### src/rtl/pe_sequencer_pkg.sv
// Shared widths, FSM state encoding and delta-entry layout for the PE sequencer.
package pe_sequencer_pkg;

  localparam int unsigned BIN_LEN   = 8;
  localparam int unsigned DELTA_LEN = 4;
  localparam int unsigned COUNT_LEN = 4;
  localparam int unsigned ADDR_LEN  = 8;
  localparam int unsigned NUM_LEN   = 8;
  localparam int unsigned ENTRY_LEN = DELTA_LEN + COUNT_LEN;

  typedef enum logic [2:0] {
    ST_IDLE,
    ST_MULT,
    ST_LOAD,
    ST_SHIFT,
    ST_DONE
  } state_t;

  // Shift amount in the high field, repeat count in the low field.
  typedef struct packed {
    logic [DELTA_LEN-1:0] shift;
    logic [COUNT_LEN-1:0] count;
  } delta_entry_t;

endpackage

### src/rtl/pe_sequencer_delta_countdown.sv
// Loadable down-counter tracking the shift-add cycles left for the current delta entry.
module delta_countdown
  import pe_sequencer_pkg::*;
(
  input  logic                 clock,
  input  logic                 reset,
  input  logic                 load_i,
  input  logic [COUNT_LEN-1:0] value_i,
  input  logic                 dec_i,
  output logic                 last_c
);

  logic [COUNT_LEN-1:0] remaining_q;

  always_ff @(posedge clock) begin
    if (reset) begin
      remaining_q <= '0;
    end else if (load_i) begin
      remaining_q <= value_i;
    end else if (dec_i && (remaining_q != '0)) begin
      remaining_q <= remaining_q - COUNT_LEN'(1);
    end
  end

  assign last_c = (remaining_q == COUNT_LEN'(1));

endmodule

### src/rtl/pe_sequencer.sv
// Per-job controller stepping a processing element through a base multiply and delta shift-adds.
module pe_sequencer
  import pe_sequencer_pkg::*;
(
  input  logic                 clock,
  input  logic                 reset,
  input  logic                 job_valid,
  output logic                 job_ready,
  input  logic [BIN_LEN-1:0]   job_input,
  input  logic [BIN_LEN-1:0]   job_weight,
  input  logic [ADDR_LEN-1:0]  job_base_addr,
  input  logic [NUM_LEN-1:0]   job_num_deltas,
  output logic                 delta_rd_en,
  output logic [ADDR_LEN-1:0]  delta_rd_addr,
  input  logic [ENTRY_LEN-1:0] delta_rd_data,
  output logic                 pe_enable,
  output logic                 pe_mult_enable,
  output logic                 pe_shift_enable,
  output logic                 pe_delta_count_down_restart,
  output logic [BIN_LEN-1:0]   pe_input_val,
  output logic [BIN_LEN-1:0]   pe_weight_val,
  output logic [DELTA_LEN-1:0] pe_delta_val,
  output logic                 w_valid,
  output logic [NUM_LEN-1:0]   w_index,
  output logic                 job_done
);

  state_t                state_q, state_d;
  logic [BIN_LEN-1:0]    input_q, input_d;
  logic [BIN_LEN-1:0]    weight_q, weight_d;
  logic [ADDR_LEN-1:0]   base_q, base_d;
  logic [NUM_LEN-1:0]    num_q, num_d;
  logic [NUM_LEN-1:0]    idx_q, idx_d;
  logic [DELTA_LEN-1:0]  shift_q, shift_d;

  logic                  cnt_load, cnt_dec, cnt_last;
  logic                  advance;
  logic [NUM_LEN-1:0]    next_idx;
  delta_entry_t          entry;

  assign entry = delta_entry_t'(delta_rd_data);

  delta_countdown u_countdown (
    .clock   (clock),
    .reset   (reset),
    .load_i  (cnt_load),
    .value_i (entry.count),
    .dec_i   (cnt_dec),
    .last_c  (cnt_last)
  );

  always_ff @(posedge clock) begin
    if (reset) begin
      state_q  <= ST_IDLE;
      input_q  <= '0;
      weight_q <= '0;
      base_q   <= '0;
      num_q    <= '0;
      idx_q    <= '0;
      shift_q  <= '0;
    end else begin
      state_q  <= state_d;
      input_q  <= input_d;
      weight_q <= weight_d;
      base_q   <= base_d;
      num_q    <= num_d;
      idx_q    <= idx_d;
      shift_q  <= shift_d;
    end
  end

  // Next-state and control decode; LOAD reacts to the read data arriving this cycle.
  always_comb begin
    state_d  = state_q;
    input_d  = input_q;
    weight_d = weight_q;
    base_d   = base_q;
    num_d    = num_q;
    idx_d    = idx_q;
    shift_d  = shift_q;
    next_idx = idx_q + NUM_LEN'(1);

    job_ready                   = 1'b0;
    delta_rd_en                 = 1'b0;
    delta_rd_addr               = '0;
    pe_enable                   = 1'b0;
    pe_mult_enable              = 1'b0;
    pe_shift_enable             = 1'b0;
    pe_delta_count_down_restart = 1'b0;
    w_valid                     = 1'b0;
    w_index                     = '0;
    job_done                    = 1'b0;
    cnt_load                    = 1'b0;
    cnt_dec                     = 1'b0;
    advance                     = 1'b0;

    case (state_q)
      ST_IDLE: begin
        job_ready = 1'b1;
        if (job_valid) begin
          input_d  = job_input;
          weight_d = job_weight;
          base_d   = job_base_addr;
          num_d    = job_num_deltas;
          idx_d    = '0;
          state_d  = ST_MULT;
        end
      end
      ST_MULT: begin
        pe_enable      = 1'b1;
        pe_mult_enable = 1'b1;
        w_valid        = 1'b1;
        if (num_q != '0) begin
          delta_rd_en   = 1'b1;
          delta_rd_addr = base_q;
          state_d       = ST_LOAD;
        end else begin
          state_d = ST_DONE;
        end
      end
      ST_LOAD: begin
        shift_d = entry.shift;
        if (entry.count == '0) begin
          // Zero-count entry: weight unchanged, report the held accumulator.
          w_valid = 1'b1;
          w_index = next_idx;
          advance = 1'b1;
        end else begin
          cnt_load = 1'b1;
          state_d  = ST_SHIFT;
        end
      end
      ST_SHIFT: begin
        pe_enable                   = 1'b1;
        pe_shift_enable             = 1'b1;
        pe_delta_count_down_restart = 1'b1;
        cnt_dec                     = 1'b1;
        if (cnt_last) begin
          w_valid = 1'b1;
          w_index = next_idx;
          advance = 1'b1;
        end
      end
      ST_DONE: begin
        job_done = 1'b1;
        state_d  = ST_IDLE;
      end
      default: state_d = ST_IDLE;
    endcase

    if (advance) begin
      idx_d = next_idx;
      if (next_idx < num_q) begin
        delta_rd_en   = 1'b1;
        delta_rd_addr = base_q + ADDR_LEN'(next_idx);
        state_d       = ST_LOAD;
      end else begin
        state_d = ST_DONE;
      end
    end
  end

  assign pe_input_val  = input_q;
  assign pe_weight_val = weight_q;
  assign pe_delta_val  = shift_q;

endmodule
### config.mk
export PLATFORM = ihp-sg13g2
export DESIGN_NAME = pe_sequencer
export DESIGN_NICKNAME = d
export VERILOG_FILES = /design/src/rtl/pe_sequencer_pkg.sv /design/src/rtl/pe_sequencer_delta_countdown.sv /design/src/rtl/pe_sequencer.sv
export SDC_FILE = /design/constraint.sdc
export NUM_CORES = 1
export LEC_CHECK = 0
export BUFFER_PORTS_ARGS = -buffer_cell sg13g2_buf_2
export CORE_MARGIN = 35
export CORE_UTILIZATION = 45
export CTS_CLUSTER_SIZE = 8
export DETAILED_ROUTE_END_ITERATION = 10
export GPL_TIMING_DRIVEN = 0
export PLACE_DENSITY = 0.69
export RECOVER_POWER = 50
export REMOVE_ABC_BUFFERS = 1
export SKIP_CTS_REPAIR_TIMING = 1
export SYNTH_ARGS = -nofsm -noshare
export SYNTH_HDL_FRONTEND = slang
export SYNTH_SLANG_ARGS = --single-unit
### constraint.sdc
create_clock -name clock -period 2.05 [get_ports clock]
set_clock_uncertainty 0.05 [all_clocks]
set_input_delay 0.1025 -clock clock [delete_from_list [all_inputs] [get_ports clock]]
set_output_delay 0.1025 -clock clock [all_outputs]
set_load 0.03 [all_outputs]
==> impl_metrics.csv <==
group,metric,value,unit
route,vias,3713,
route,drt-pass1-iter-count,4,
power,combPwrFrac,18.9,%
route,initialDrtViolationCount,251,
timing,fin_crit_sh,105,%
logic_synthesis,synthesis.area,6110,um^2
power,p_clk_share,17.3,%
place,place_congestion,0.543,
worst_setup_path,cp.buffers_inverters,5,
floorplan,top_level_ports,87,
worst_setup_path,path_max_fanout,6,
logic_synthesis,synthFlopType,"dfrbpq_1",
finish,seq_area,2510,um^2
route,routedWlPerCell,23.6,um
timing,drv_fanout,0,
logic_synthesis,yosysSeqAreaShare,40.9,%
logic_synthesis,netlist_top_cells_area,"dfrbpq_1, nand2_1, a21oi_1",
floorplan,die_area,34800,um^2
route,drt-metal2-wl,8430,um
route,drc,0,
power,p_sw_share,22.8,%
logic_synthesis,yosys_warnings,1,
clock_tree,worstSkewPairLatency,0.24,ns
power,intPower,1.78,mW
finish,num-fill-cells,709,
floorplan,die_y,187,um
place,hpwlAfterDp,12300,um
global_routing,track_usage,5.74,%
worst_setup_path,cp-start-kind,"flip-flop",
logic_synthesis,synth_cells,454,
worst_setup_path,arrival,2.01,ns
global_routing,antenna_found_initial,0,
timing,slew_viol_final,0,
clock_tree,clkTransAtPathRegs,0.06,ns
worst_hold_path,holdCritPathClass,"in -> reg",
floorplan,fp.coreArea,13200,um^2
logic_synthesis,synth.distinct_cells,32,
worst_setup_path,cp.required,1.90,ns
logic_synthesis,synth.avg_cell_area,13.5,um^2
worst_setup_path,cp_top_family,"simple AND/OR/NAND/NOR gates",
global_routing,grt_max_degree,9,
route,drt_wl_total,16100,um
timing,fmax,463,MHz
clock_tree,cts_root_buffer,"buf_4",
clock_tree,cts_buffer_depth,2,
timing,tightestPinTransition,0.393,ns
clock_tree,cts-htree-levels,3,
timing,fin_ws,-0.110,ns
clock_tree,tritoncts,"built",
logic_synthesis,netlist.area_leader.share,40.9,%
power,max-vdd-ir-drop,0.00408,V
timing,rsz0062_at_grt,"yes",
timing,finalHoldViolCount,0,
global_routing,overflow,0,
timing,slew_headroom,84.3,%
worst_setup_path,max_stage_delay,0.21,ns
status,status,"complete, but fails checks",
floorplan,std_cell_rows,30,
timing,setup_violations,9,
worst_setup_path,r2r_start,"idx_q[2]",
run,cap_violations,0,
floorplan,die_x,187,um
finish,area_growth,37.6,%
logic_synthesis,ys_seq_elements,51,
route,wl_metal4,560,um
status,violations,"setup timing",
worst_setup_path,cp_slowest_cell,"dfrbpq_2",
worst_setup_path,setup.worst_path.class,"reg -> out",
power,powerDensity,274,nW/um^2
worst_setup_path,cp-startpoint,"idx_q[2]",
route,via_per_inst,5.45,
clock_tree,cts-buffers-inserted,9,
clock_tree,clock_sinks,51,
place,placed_area,7190,um^2
finish,nets,721,
power,seqPwrFrac,63.8,%
global_routing,grt_pass1_vias,3383,
global_routing,grt_pass1_wl,22500,um
finish,final_area,8420,um^2
route,wl_metal3,7110,um
worst_setup_path,cp_cell_sequence,"buf_8 > and4_2 > nand3_1 > or2_1 > buf_1 > xnor2_1 > or3_1 > nand3_1 > buf_8 > buf_8 > o21ai_1 > nand3_1 > buf_2",
finish,n_antenna_cell,0,
logic_synthesis,yosysTopAreaCell,"dfrbpq_1",
finish,drive_gt1_share,13.5,%
power,power.leakage,348,nW
worst_hold_path,holdCritStartpoint,"delta_rd_data[0]",
place,portBuffers,86,
place,place_ws,-0.607,ns
power,p_switching,527,uW
worst_setup_path,end_kind,"output pin",
floorplan,tap_cells,0,
finish,multi_input_area,3120,um^2
timing,post-route-min-period,2.16,ns
floorplan,initial_utilization,46.4,%
route,drtAntennaViolNets,0,
==> kinds of logic after synthesis <==
logic type | after synthesis | share of synthesized area [%]
flops | 51 | 40.9
buf+inv | 57 | 7.92
other cells | 1 | 0.119
simple gates | 206 | 27.8
xor+xnor | 19 | 4.51
compound gates | 120 | 18.8
==> state kept, by name, summed over array words and instances (netlist names) <==
signal,flops
base_q,8
idx_q,8
num_q,8
pe_delta_val,4
pe_input_val,8
pe_weight_val,8
state_q,3
u_countdown.remaining_q,4
==> final cells by class <==
type | count | area share [%]
Clock inverter | 5 | 0.323
Sequential cell | 51 | 29.8
Inverter | 19 | 1.23
Clock buffer | 9 | 1.55
Tie cell | 51 | 4.40
Timing Repair Buffer | 201 | 25.6
Multi-Input combinational cell | 345 | 37.1
==> power groups by stage <==
| stage | sequential, mW | clock, mW | combinational (mW) |
|---|---|---|---|
| after floorplan | 1.51 | 0 | 0.200 |
| after global placement | 1.49 | 0 | 0.364 |
| after detailed placement | 1.49 | 0 | 0.391 |
| after CTS | 1.47 | 0.415 | 0.392 |
| after global routing | 1.48 | 0.450 | 0.484 |
| final | 1.47 | 0.399 | 0.437 |
==> metal layers <==
layer   share of wire (%)  track usage (%)
Metal2                 52             13.9
Metal3                 44             9.55
Metal4                3.5                0
Metal5                  0                0
==> worst register-to-register path, stage by stage, from the launching register on <==
cell      delay, ns
dfrbpq_2       0.21
buf_8          0.07
and4_2         0.21
and2_2         0.14
buf_2          0.10
nor2_1         0.04
a221oi_1       0.17
buf_1          0.13
nand3b_1       0.09
a22oi_1        0.12
nor2_1         0.07
a21oi_1        0.06
==> layout by cell type (no fill, tap or decap), types with 5 or more instances in the layout <==
master,count
inv_1,24
nor2_1,47
buf_1,89
buf_4,13
xor2_1,5
buf_2,60
buf_8,9
dlygate4sd3_1,37
nand3_1,16
nor2b_1,9
o21ai_1,42
nor3_1,8
or3_1,5
and2_1,6
nand2_1,88
dfrbpq_1,47
xnor2_1,14
or2_1,6
a22oi_1,16
tiehi,51
nor4_1,5
a21oi_1,56
==> synthesized netlist by cell type, types with 7 or more instances <==
cell type,n
nand2_1,88
nor2_1,47
buf_1,22
inv_1,19
dfrbpq_1,51
o21ai_1,42
nand3_1,16
buf_2,7
xnor2_1,14
nor3_1,8
and2_1,7
a21oi_1,56
a22oi_1,16
nor2b_1,9
==> final timing paths <==
| path | end | slack, ns | cells after the start |
|---|---|---|---|
| max | delta_rd_addr[1] | -0.11 | 13 |
| max reg2reg | state_q[2] | 0.45 | 11 |
| min reg2reg | pe_delta_val[1] | 0.25 | 2 |
| min | u_countdown.remaining_q[0] | 0.01 | 3 |
==> metrics by stage <==
| stage | utilization (%) | hold slack (ns) | TNS, ns | power [mW] | instances |
|---|---|---|---|---|---|
| 6_report | 63.9 | 0.0145 | -0.733 | 2.31 | 681 |
| 5_1_grt | 63.9 | 0.00360 | -1.89 | 2.41 | 681 |
| 4_1_cts | 55.8 | -0.0370 | -6.85 | 2.28 | 609 |
| 3_5_place_dp | 54.6 | 0.227 | -4.36 | 1.88 | 595 |
| 3_3_place_gp | 52.2 | 0.223 | -4.47 | 1.85 | 552 |
| 2_1_floorplan | - | 0.105 | -0.0426 | 1.71 | 466 |
(Power assumes the default switching activity.)
